===== config.mk =====
export PLATFORM = ihp-sg13g2
export DESIGN_NAME = mic1_mem_arbiter
export DESIGN_NICKNAME = d
export VERILOG_FILES = /design/src/rtl/mic1_mem_arbiter.sv
export SDC_FILE = /design/constraint.sdc
export NUM_CORES = 1
export LEC_CHECK = 0
export ABC_AREA = 1
export BUFFER_PORTS_ARGS = -buffer_cell sg13g2_buf_4
export CORE_ASPECT_RATIO = 1.4
export CORE_MARGIN = 20
export CORE_UTILIZATION = 49
export CTS_CLUSTER_DIAMETER = 200
export DETAILED_ROUTE_END_ITERATION = 12
export GPL_TIMING_DRIVEN = 0
export PLACE_DENSITY = 0.88
export SKIP_LAST_GASP = 1
export SYNTH_ARGS = -nofsm -noshare
export SYNTH_HDL_FRONTEND = slang
export SYNTH_SLANG_ARGS = --single-unit

===== constraint.sdc =====
create_clock -name clk -period 4.8 [get_ports clk]
set_clock_uncertainty 0.2 [all_clocks]
set_input_delay 0.48 -clock clk [delete_from_list [all_inputs] [get_ports clk]]
set_output_delay 0.48 -clock clk [all_outputs]
set_load 0.03 [all_outputs]

===== src/rtl/mic1_mem_arbiter.sv =====
// rtl/mic1_mem_arbiter.sv - serialises mic1 write/read/fetch onto one RAM port and stalls the core meanwhile
module mic1_mem_arbiter #(
  parameter bit BIG_ENDIAN = 1'b1
) (
  input  logic        clk,
  input  logic        resetn,
  input  logic        run_in,
  output logic        run_out,
  input  logic        mem_read,
  input  logic        mem_write,
  input  logic        mem_fetch,
  input  logic [31:0] mem_addr,
  input  logic [31:0] mem_wdata,
  output logic [31:0] mem_rdata,
  input  logic [31:0] mem_addr_instr,
  output logic [7:0]  mem_rd_instr,
  output logic        ram_req,
  output logic        ram_we,
  output logic [31:0] ram_addr,
  output logic [31:0] ram_wdata,
  input  logic [31:0] ram_rdata,
  input  logic        ram_ack,
  output logic [31:0] stall_cycles
);

  localparam logic [2:0] S_IDLE = 3'd0;
  localparam logic [2:0] S_WR   = 3'd1;
  localparam logic [2:0] S_RD   = 3'd2;
  localparam logic [2:0] S_IF   = 3'd3;
  localparam logic [2:0] S_DONE = 3'd4;

  logic [2:0] state;
  logic [2:0] state_nxt;
  logic       wd;
  logic       rd;
  logic       fd;
  logic [2:0] pending;
  logic [1:0] lane;
  logic [7:0] fetch_byte;
  logic       unused_addr_bits;

  assign unused_addr_bits = &{1'b0, mem_addr[31:30]};

  // Bit 2 = write, bit 1 = read, bit 0 = fetch; priority follows bit order.
  assign pending = {mem_write, mem_read, mem_fetch} & ~{wd, rd, fd};

  function automatic logic [2:0] pick(input logic [2:0] mask);
    logic [2:0] s;
    if (mask[2])      s = S_WR;
    else if (mask[1]) s = S_RD;
    else if (mask[0]) s = S_IF;
    else              s = S_DONE;
    return s;
  endfunction

  assign run_out = run_in & ((state == S_DONE) | ((state == S_IDLE) & (pending == 3'b000)));

  // Big-endian byte 0 lives in the top lane, so the lane index is the inverted offset.
  assign lane       = BIG_ENDIAN ? ~mem_addr_instr[1:0] : mem_addr_instr[1:0];
  assign fetch_byte = ram_rdata[{lane, 3'b000} +: 8];

  always_comb begin
    state_nxt = state;
    case (state)
      S_IDLE: if (run_in && (pending != 3'b000)) state_nxt = pick(pending);
      S_WR:   if (ram_ack) state_nxt = pick(pending & 3'b011);
      S_RD:   if (ram_ack) state_nxt = pick(pending & 3'b101);
      S_IF:   if (ram_ack) state_nxt = pick(pending & 3'b110);
      S_DONE: if (run_in) state_nxt = S_IDLE;
      default: state_nxt = S_IDLE;
    endcase
  end

  always_comb begin
    ram_req   = 1'b0;
    ram_we    = 1'b0;
    ram_addr  = 32'h0;
    ram_wdata = 32'h0;
    case (state)
      S_WR: begin
        ram_req   = 1'b1;
        ram_we    = 1'b1;
        ram_addr  = {mem_addr[29:0], 2'b00};
        ram_wdata = mem_wdata;
      end
      S_RD: begin
        ram_req  = 1'b1;
        ram_addr = {mem_addr[29:0], 2'b00};
      end
      S_IF: begin
        ram_req  = 1'b1;
        ram_addr = {mem_addr_instr[31:2], 2'b00};
      end
      default: ;
    endcase
  end

  always_ff @(posedge clk or negedge resetn) begin
    if (!resetn) begin
      state        <= S_IDLE;
      wd           <= 1'b0;
      rd           <= 1'b0;
      fd           <= 1'b0;
      mem_rdata    <= 32'h0;
      mem_rd_instr <= 8'h0;
      stall_cycles <= 32'h0;
    end else begin
      state <= state_nxt;
      case (state)
        S_WR: if (ram_ack) wd <= 1'b1;
        S_RD: if (ram_ack) begin
          rd        <= 1'b1;
          mem_rdata <= ram_rdata;
        end
        S_IF: if (ram_ack) begin
          fd           <= 1'b1;
          mem_rd_instr <= fetch_byte;
        end
        S_DONE: if (run_in) begin
          wd <= 1'b0;
          rd <= 1'b0;
          fd <= 1'b0;
        end
        default: ;
      endcase
      if (run_in && !run_out) stall_cycles <= stall_cycles + 32'd1;
    end
  end

endmodule


# Yosys cells after proc, flatten, opt, wreduce, memory -nomap -nowiden
# Cells that the tools add are included.
# word_totals
regBits	78
input_bits	135
output_inout_bits	139
elab_cells	62
# op_classes
n_addsub	1
eq_ne	9
shifts	1
muxes	21
bitwise_logic	6
reduce_logical	17
# op_table
cell	count
32-bit one-hot mux with 2 select lines	1
3-bit two-way mux	11
32-bit by 1-bit adder with 32-bit output, second input constant	1
32-bit two-way mux	1
32-bit by 6-bit indexed part select with 8-bit output	1
3-bit one-hot mux with 5 select lines	1
3-bit AND reduction	3
2-bit inequality test, second input constant	4
3-bit by 2-bit == test with 1-bit output, second input constant	2
3-bit zero test	2
1-bit one-hot mux with 2 select lines	3
2-bit nonzero test	3
5-bit AND reduction	1
1-bit two-way mux	4
2-bit AND reduction	2
3-bit bitwise AND	1
3-bit by 1-bit == test with 1-bit output, second input constant	1
3-bit == test, second input constant	1
3-bit NOT	1
3-bit nonzero test	1
3-bit OR reduction	1
1-bit bitwise AND	2
1-bit logical AND	2
2-bit by 1-bit inequality test with 1-bit output, second input constant	1
other kinds (4)	4

# Depth between registers and ports, before layout
# Gate-level depths: netlist of run 1.
# logic_depth
depth_word	8
ltp_mapped	13
ltp_nobuf	12

# Worst setup path after synthesis of run 1
# No wires, ideal clock.
# synth_timing
path_kind	input to register
startpoint	input mem_read
endpoint	register stall_cycles[29]
setup_ps	126
t_arrival_ps	1900
required_ps	4474
path_slack_ps	2574
path_stages	12
path_buffers	1
cell_sequence	nor2b_2 > nor2_2 > nand2_2 > nand3_1 > buf_4 > nor3_2 > nand4_1 > nor3_2 > nand3_1 > nor3_2 > nand3_1 > xnor2_1
# synth_via
elab_chain_cells	7
# synth_rtl
element	line	source
start, declared	9	input logic mem_read,
3-bit bitwise AND	45	assign pending = {mem_write, mem_read, mem_fetch} & ~{wd, rd, fd};
3-bit zero test	56	assign run_out = run_in & ((state == S_DONE) | ((state == S_IDLE) & (pending == 3'b000)));
1-bit bitwise AND	56	
1-bit OR	56	
1-bit bitwise AND	56	
1-bit zero test	126	if (run_in && !run_out) stall_cycles <= stall_cycles + 32'd1;
1-bit logical AND	126	
end signal, assigned	126	
end, declared	23	output logic [31:0] stall_cycles
# No other way between the ends.
# A chain may end at the register's enable or synchronous reset.

# Worst setup path in the final report of run 1
# layout_timing
startpoint	input mem_fetch
endpoint	register stall_cycles[29]
# layout_via
elab_chain_cells	7
# layout_rtl
element	line	source
start, declared	11	input logic mem_fetch,
3-bit bitwise AND	45	
3-bit zero test	56	
1-bit bitwise AND	56	
1-bit OR	56	
1-bit bitwise AND	56	
1-bit zero test	126	
1-bit logical AND	126	
# No other way between the ends.

==> flow_summary.yaml, run 1 <==
global_routing:
  grt-ovfl-total: 0
  grt_use_total_pct: 12.6
  antenna_found_initial: 0
  grt_pass1_wl_um: 35900
  grt_max_degree: 17
  grt_pass1_vias: 4512
synthesis:
  synth_area_leader_cell: "dfrbpq_1"
  synth_compound_area_share_pct: 14.8
  synth_seq_cells: 78
  syn_inst: 492
  synth.cell_area_sq_mm: 0.00747
  synthFlopType: "dfrbpq_1"
  synth_cell_types: 30
  synth_mux_area_share_pct: 3.89
  synth_most_common_cell: "dfrbpq_1"
  synth_comb_area_leader: "simple AND/OR/NAND/NOR gates"
  synthTopCellsByCount: "78 x dfrbpq_1, 76 x inv_1, 71 x o21ai_1, 69 x nand2_1, 38 x nor2b_1"
  ys_seq_area_share_pct: 51.1
  yosysTopAreaCellShare_pct: 51.1
  yosysWarnings: 1
  synthSimpleGateAreaFrac_pct: 18.0
  synthXorXnorAreaFrac_pct: 4.08
  yosys-top-cells-area: "dfrbpq_1 51%, o21ai_1 8.6%, nand2_1 6.7%"
  avgSynthCellArea_sq_um: 15.2
critical_path:
  timing.critical_path.buf_inv: 3
  critPathKind: "input pin to flop"
  path_cells: "buf_4, inv_1, nor2_2, nor2_2, nand2_2, nand3_1, buf_4, nor3_2, nand4_1, nor3_2, nand3_1, nor3_2, nand3_1, xnor2_1"
  required_ns: 4.77
  critPathMaxFanout: 7
  critPathTopFamily: "simple AND/OR/NAND/NOR gates"
  slowest_stage: "nand4_1"
  end_kind: "flop"
  slowest_delay_ns: 0.31
  startpoint_type: "input pin"
  worstPathArrival_ns: 2.39
routing:
  routedWlPerCell_um: 30.6
  drt_iter0_markers: 266
  wl_um: 24800
  viasPerCell: 5.63
  drt_pre_antenna_iters: 4
  vias: 4563
  drc: 0
  drtAntennaViolNets: 0
timing:
  rsz0062_at_grt: "no"
  holdWs_ns: 0.0850
  drv_fanout: 1
  report.final.slew_viol_count: 0
  slew_headroom_pct: 84.1
  max_freq_ghz: 0.413
  hold_viol: 0
  fin_ws_ns: 2.38
  period_needed_ns: 2.42
  worstMarginPinSlew_ns: 0.398
  period_share_pct: 50.5
  fin_setup_tns_ns: 0
  setup_viol: 0
power:
  leakage_nw: 277
  internal_power_mw: 2.19
  combinationalPowerShare_pct: 38.9
  peakVddDrop_uv: 4310
  pwr-share-seq_pct: 39.2
  switching_share_pct: 31.4
  netSwitchingPower_mw: 1.01
  power_density_mw_per_mm2: 259
  power_mw: 3.20
  p_clk_share_pct: 22.0
place:
  port_buffers: 267
  dp.cells: 791
  pre_cts_ws_ns: 2.17
  globalplace.congestion: 0.660
  hpwlAfterDp_um: 21300
final_layout:
  num-fill-cells: 512
  fin_cells: 810
  drive_gt1_share_pct: 36.4
  seq_area_sq_mm: 0.00382
  nets: 945
  syn2layout_area_growth_pct: 65.2
  antenna_cells: 0
  multiInputGateArea_sq_mm: 0.00305
cts:
  clock_path_buffers: 2
  path_clk_slew_ns: 0.03
  h-tree-depth: 4
  numClockSinks: 78
  cts_resized: 0
  holdBufCountCts: 0
  clk_latency_ns: 0.29
  cts-buffers-inserted: 17
  cts_setup_buffers: 0
  cts_root_buf: "buf_8"
  cts_tree: "done"
die:
  core_area_sq_mm: 0.0146
  chipHeight_um: 186
  tap_cells: 0
  die_area_sq_mm: 0.0269
  start_util_pct: 51.3
  rows: 37
  ios: 274
  fp.dieW_um: 144
run_status:
  failed_checks: "max-fanout violations"
  outcome: "finished with violations"
min_path:
  min_path_type: "flop to flop"
job:
  max_cap_viol_count: 0
registers in the layout, indices dropped and copies added (netlist names):
name / count
fd: 1
mem_rd_instr: 8
mem_rdata: 32
rd: 1
stall_cycles: 32
state: 3
wd: 1
through the flow:
stage / cell area, sq um / utilization (%)
after floorplan: 7480 / -
after global placement: 11400 / 77.9
after detailed placement: 11600 / 79.5
after CTS: 12300 / 84.7
after global routing: 12300 / 84.7
final: 12300 / 84.7
power by group through the flow:
stage               Clock, mW  Combinational (mW)  Sequential (mW)
floorplan                   0               0.455             1.40
global placement            0                1.18             1.25
detailed placement          0                1.23             1.26
CTS                     0.711                1.25             1.25
global route            0.736                1.32             1.27
finish                  0.703                1.24             1.25
area by class of cell:
| type | count | area share (%) |
|---|---|---|
| Timing Repair Buffer | 298 | 33.2 |
| Sequential cell | 78 | 31.0 |
| Multi-Input combinational cell | 313 | 24.7 |
| Clock buffer | 17 | 6.07 |
| Inverter | 77 | 3.41 |
| Buffer | 23 | 1.41 |
| Tie cell | 2 | 0.118 |
| Clock inverter | 2 | 0.0882 |
worst paths after layout:
check                      slack (ns)  depth (start not counted)               end              from
max                              2.38                         14  stall_cycles[29]         mem_fetch
min                              0.08                          1  stall_cycles[31]  stall_cycles[31]
max reg2reg                      2.39                         13  stall_cycles[29]          state[2]
min reg2reg                      0.08                          1  stall_cycles[31]  stall_cycles[31]
max in group asynchronous        3.57                          4     mem_rdata[25]            resetn
min in group asynchronous        0.31                          2                rd            resetn
cell families after synthesis:
kind of cell	Yosys count
xor+xnor	21
flops	78
mux	16
other cells	1
buf+inv	100
compound gates	118
simple gates	158
cells in the final DEF (no fill, tap or decap), types with 7 or more instances in the layout:
cell / instances
buf_4: 268
inv_1: 78
dfrbpq_1: 78
o21ai_1: 71
nand2_1: 69
buf_1: 53
nor2b_1: 38
a21oi_1: 36
mux2_1: 16
buf_16: 16
nor2_1: 15
xnor2_1: 13
a21o_1: 8
xor2_1: 8
nor3_1: 7
nand3_1: 7
routing by layer:
layer	wire, um	GRT usage [%]
Metal2	13000	33.5
Metal3	10700	18.5
Metal4	1100	0.530
Metal5	4	0
No activity file was read; power rests on OpenSTA's default activity.
==> run 2, diff against run 1 <==
CORE_UTILIZATION = 46   (was 49)
PLACE_DENSITY = 0.83   (was 0.88)
clock period = 2.25 ns   (was 4.8 ns; I/O delays follow)
==> run 2 against run 1 <==
  * The run still ends with max-fanout violations unresolved
  * Routed wire length grew 8.3%
  * Die area grew 4.9%
  * Register-to-register slack lost 2.3 ns
  * Cell count grew 5.2%
  * Core utilization shrank 2.9 points
  * Flip-flop and latch count is the same
  * Critical path depth grew 1
  * Global-route usage grew 0.27 points
  * Sequential power grew 110%
  * Worst setup slack lost 2.3 ns
  * Critical path type is now flop to flop
  * Highest routed layer is now Metal4
==> flow_summary.yaml, run 2 (same netlist as run 1, synthesis figures left out) <==
place:
  port_buffers: 267
  pre_cts_ws_ns: -0.300
  globalplace.congestion: 0.653
  hpwlAfterDp_um: 21500
  dp.cells: 791
power:
  p_clk_share_pct: 22.1
  peakVddDrop_uv: 6530
  netSwitchingPower_mw: 2.17
  leakage_nw: 329
  internal_power_mw: 4.71
  pwr-share-seq_pct: 39.0
  combinationalPowerShare_pct: 38.9
  power_density_mw_per_mm2: 531
  switching_share_pct: 31.6
routing:
  wl_metal2_um: 13700
  drtAntennaViolNets: 0
  routedWlPerCell_um: 31.5
  drt_iter0_markers: 251
  drc: 0
  dr_wl_metal4_um: 1740
  viasPerCell: 5.64
  wl_um: 26800
  vias: 4804
  drt_pre_antenna_iters: 5
  dr_wl_metal3_um: 11400
final_layout:
  most-common-layout-cells: "270 x buf_4, 78 x dfrbpq_1, 77 x inv_1, 71 x o21ai_1, 69 x nand2_1"
  fin_cells: 852
  num-fill-cells: 587
  nets: 987
  largestRegisters: "mem_rdata x32, stall_cycles x32, mem_rd_instr x8"
  drive_gt1_share_pct: 35.2
  syn2layout_area_growth_pct: 73.5
  final_common_cell: "buf_4"
  antenna_cells: 0
  post-route-util_pct: 81.8
critical_path:
  slowest_stage: "dfrbpq_1"
  path_cells: "inv_1, nand2_1, nor2b_1, nand2_2, nand3_1, buf_4, nor3_2, nand4_1, buf_4, nor3_2, nand3_1, buf_4, nor3_2, nand3_1, xnor2_1"
  reg2reg_to: "stall_cycles[29]"
  reg2regPathDepth: 15
  worstReg2RegStart: "state[2]"
  critPathTopFamily: "simple AND/OR/NAND/NOR gates"
  startpoint_type: "flop"
  slowest_delay_ns: 0.24
  worstPathArrival_ns: 2.10
  reg2reg_slack_ns: 0.11
  path_depth: 15
  required_ns: 2.21
  end_kind: "flop"
  critPathMaxFanout: 7
  critPathKind: "flop to flop"
  timing.critical_path.buf_inv: 4
run_status:
  failed_checks: "max-fanout violations"
  outcome: "finished with violations"
cts:
  clk_latency_ns: 0.29
  h-tree-depth: 4
  clock_path_buffers: 2
  cts_tree: "done"
  cts-buffers-inserted: 17
  numClockSinks: 78
  cts_root_buf: "buf_8"
  path_clk_slew_ns: 0.03
die:
  die_area_sq_mm: 0.0282
  core_area_sq_mm: 0.0159
  start_util_pct: 47.1
  fp.dieW_um: 148
  ios: 274
  rows: 39
  tap_cells: 0
  chipHeight_um: 191
timing:
  fin_ws_ns: 0.112
  worstMarginPinSlew_ns: 0.381
  slew_headroom_pct: 84.8
  setup_viol: 0
  period_needed_ns: 2.14
  max_freq_ghz: 0.468
  hold_viol: 0
  period_share_pct: 95.0
  holdWs_ns: 0.0340
  rsz0062_at_grt: "yes"
  drv_fanout: 1
  report.final.slew_viol_count: 0
  fin_setup_tns_ns: 0
global_routing:
  grt-ovfl-total: 0
  grt_pass1_wl_um: 38800
  grt_max_degree: 17
  grt_pass1_vias: 4813
  antenna_found_initial: 0
  grt_use_total_pct: 12.8
min_path:
  whs_path_depth: 4
  min_path_type: "input pin to flop"
  hold_end: "stall_cycles[0]"
  hold_path_startpoint: "run_in"
job:
  max_cap_viol_count: 0
[run 2: repair_timing]
action,CTS,global route
hold buffers,33,0
pin swaps,1,4
endpoints found under the hold margin,33,0
endpoints found under the setup margin,4,28
gates resized for setup,0,3
setup buffers,2,7
[run 2: layer usage]
metal / GRT usage [%] / share of wire, % / up-vias
Metal1: - / - / 2371
Metal2: 34.0 / 51 / 2238
Metal3: 18.0 / 42 / 195
Metal4: 1.58 / 6.5 / 0
Metal5: 0 / 0 / -
[run 2: per-stage QoR]
stage / area (sq um) / power, mW
detailed placement: 11600 / 5.30
floorplan: 7480 / 3.96
global placement: 11400 / 5.19
finish: 13000 / 6.88
CTS: 12900 / 6.87
global route: 13000 / 7.16
[run 2: power by group through the flow]
| stage | Combinational [mW] | Clock, mW | Sequential [mW] |
|---|---|---|---|
| 2_1_floorplan | 0.970 | 0 | 2.99 |
| 3_3_place_gp | 2.52 | 0 | 2.67 |
| 3_5_place_dp | 2.62 | 0 | 2.68 |
| 4_1_cts | 2.67 | 1.53 | 2.67 |
| 5_1_grt | 2.85 | 1.59 | 2.72 |
| 6_report | 2.68 | 1.52 | 2.68 |
[run 2: worst min-delay path, stage by stage]
cell,delay [ns]
buf_4,0.06
nand3_1,0.04
buf_4,0.11
xnor2_1,0.06
[run 2: area by class of cell]
class	instances	area [sq um]	share of cell area (%)
Clock inverter	2	10.9	0.0840
Multi-Input combinational cell	313	3050	23.5
Timing Repair Buffer	340	4720	36.4
Clock buffer	17	749	5.78
Inverter	77	423	3.26
Sequential cell	78	3820	29.5
Buffer	23	174	1.34
Tie cell	2	14.5	0.112
[run 2: worst max path at each step]
stage | startpoint | to | slack (ns)
2_1_floorplan | stall_cycles[2] | stall_cycles[29] | 0.25
3_3_place_gp | mem_read | stall_cycles[29] | -0.20
3_5_place_dp | mem_fetch | stall_cycles[29] | -0.30
4_1_cts | state[2] | stall_cycles[29] | 0.03
5_1_grt | state[2] | stall_cycles[29] | -0.05
6_report | state[2] | stall_cycles[29] | 0.11
==> run 3, diff against run 2 <==
CORE_ASPECT_RATIO = unset   (was 1.4)
GPL_ROUTABILITY_DRIVEN = 0   (was unset)
SETUP_SLACK_MARGIN = 0.4   (was unset)
==> run 3 against run 2 <==
  * Maximum frequency rose by 17%
  * Total power fell by 4.9%
  * Die area is 0.51% lower
  * The run still ends with max-fanout violations unresolved
  * Sequential power hardly changed
  * Non-clock buffer count rose by 40
==> flow_summary.yaml, run 3 (same netlist as run 1, synthesis figures left out) <==
final_layout:
  antenna_cells: 0
  most-common-layout-cells: "271 x buf_4, 99 x buf_1, 76 x inv_1, 71 x o21ai_1, 70 x dfrbpq_1"
  drive_gt1_share_pct: 37.0
  nets: 1027
  syn2layout_area_growth_pct: 76.1
  final_common_cell: "buf_4"
  fin_cells: 905
  largestRegisters: "mem_rdata x32, stall_cycles x32, mem_rd_instr x8"
timing:
  drv_fanout: 1
  period_share_pct: 80.9
  slew_headroom_pct: 87.2
  max_freq_ghz: 0.549
  period_needed_ns: 1.82
  worstMarginPinSlew_ns: 0.322
  rsz0062_at_grt: "yes"
  setup_viol: 0
  report.final.slew_viol_count: 0
  hold_viol: 0
job:
  max_cap_viol_count: 0
critical_path:
  required_ns: 2.23
  critPathKind: "flop to flop"
  end_kind: "flop"
  startpoint_type: "flop"
  worstPathArrival_ns: 1.80
  critPathMaxFanout: 8
  startpoint: "state[1]"
  worstReg2RegStart: "state[1]"
routing:
  viasPerCell: 5.54
  vias: 5015
  drt_pre_antenna_iters: 5
  drtAntennaViolNets: 0
  drt_iter0_markers: 475
  drc: 0
  routedWlPerCell_um: 30.1
  wl_um: 27200
min_path:
  min_path_type: "input pin to flop"
  hold_path_startpoint: "mem_fetch"
cts:
  clock_path_buffers: 2
  path_clk_slew_ns: 0.03
  h-tree-depth: 4
  cts_root_buf: "buf_4"
  cts_tree: "done"
  clk_latency_ns: 0.33
  cts-buffers-inserted: 17
  numClockSinks: 78
run_status:
  failed_checks: "max-fanout violations"
  outcome: "finished with violations"
power:
  power_density_mw_per_mm2: 498
  peakVddDrop_uv: 6610
  power_mw: 6.55
  leakage_nw: 323
global_routing:
  metal3_usage_pct: 19.4
  grt_pass1_wl_um: 38400
  grt_pass1_vias: 4816
  metal4_usage_pct: 0.454
  grt_use_total_pct: 12.5
  grt-ovfl-total: 0
  use_metal2_pct: 31.6
  grt_max_degree: 17
  grt_busiest_layer: "Metal2"
  antenna_found_initial: 0
die:
  start_util_pct: 47.1
  chipHeight_um: 167
  die_area_sq_mm: 0.0280
  fp.dieW_um: 167
  core_area_sq_mm: 0.0159
  ios: 274
  tap_cells: 0
  rows: 33
place:
  dp.cells: 792
  hpwlAfterDp_um: 21400
  port_buffers: 267
## run 3: cell types whose count changed in the layout (fill, tap and decap cells not counted), sizes merged
cell / before / now
buf: 347 / 399
dlygate4sd3: 33 / 34
## run 3: cell type report
class | count | area, sq um
buffer | 23 | 181
clock buffer | 30 | 486
clock inverter | 2 | 10.9
fill | 539 | 2710
inverter | 77 | 428
multi-input combinational | 313 | 3120
sequential | 78 | 3840
tie | 2 | 14.5
timing repair buffer | 380 | 5080
## run 3: repair_timing
action | in CTS | in global routing
endpoints found under the hold margin | 38 | 0
cloned | 0 | 0
pin swaps | 6 | 15
endpoints found under the setup margin | 65 | 56
hold buffers | 34 | 0
resized for setup | 24 | 20
setup buffers | 16 | 31
## run 3: final timing paths
check	cells after the start	to	slack, ns
max	9	mem_rdata[11]	0.43
min	5	state[0]	0.05
max reg2reg	9	mem_rdata[11]	0.43
min reg2reg	2	mem_rdata[17]	0.09
max in group asynchronous	4	stall_cycles[1]	1.23
min in group asynchronous	3	mem_rdata[19]	0.26
## run 3: critical path: stages, from the launching register on
cell and delay [ns]:
dfrbpq_2 0.20, inv_1 0.08, nor3_2 0.12, buf_1 0.11
nand2_1 0.14, buf_1 0.14, buf_1 0.21, buf_1 0.15
buf_1 0.18, o21ai_1 0.15
## run 3: power by group
part	total, mW	switching, mW	internal, mW
clock	0.983	0.381	0.603
sequential	2.68	0.193	2.49
combinational	2.89	1.59	1.30
total	6.55	2.16	4.39
## run 3: per-layer routing
| metal | up-vias | wire length [um] |
|---|---|---|
| Metal1 | 2455 | - |
| Metal2 | 2350 | 13600 |
| Metal3 | 210 | 12400 |
| Metal4 | 0 | 1280 |
| Metal5 | - | 0 |
## run 3: stage by stage
step / setup WS [ns] / setup TNS [ns] / utilization (%) / hold slack (ns) / instance area [sq um]
2_1_floorplan: 0.279 / 0 / - / 0.0773 / 7490
3_3_place_gp: -0.0522 / -0.0522 / 71.6 / 0.0735 / 11400
3_5_place_dp: -0.126 / -0.238 / 73.1 / 0.0786 / 11600
4_1_cts: 0.398 / 0 / 80.9 / 0.0192 / 12800
5_1_grt: 0.347 / 0 / 82.9 / 0.0483 / 13200
6_report: 0.429 / 0 / 82.9 / 0.0530 / 13200
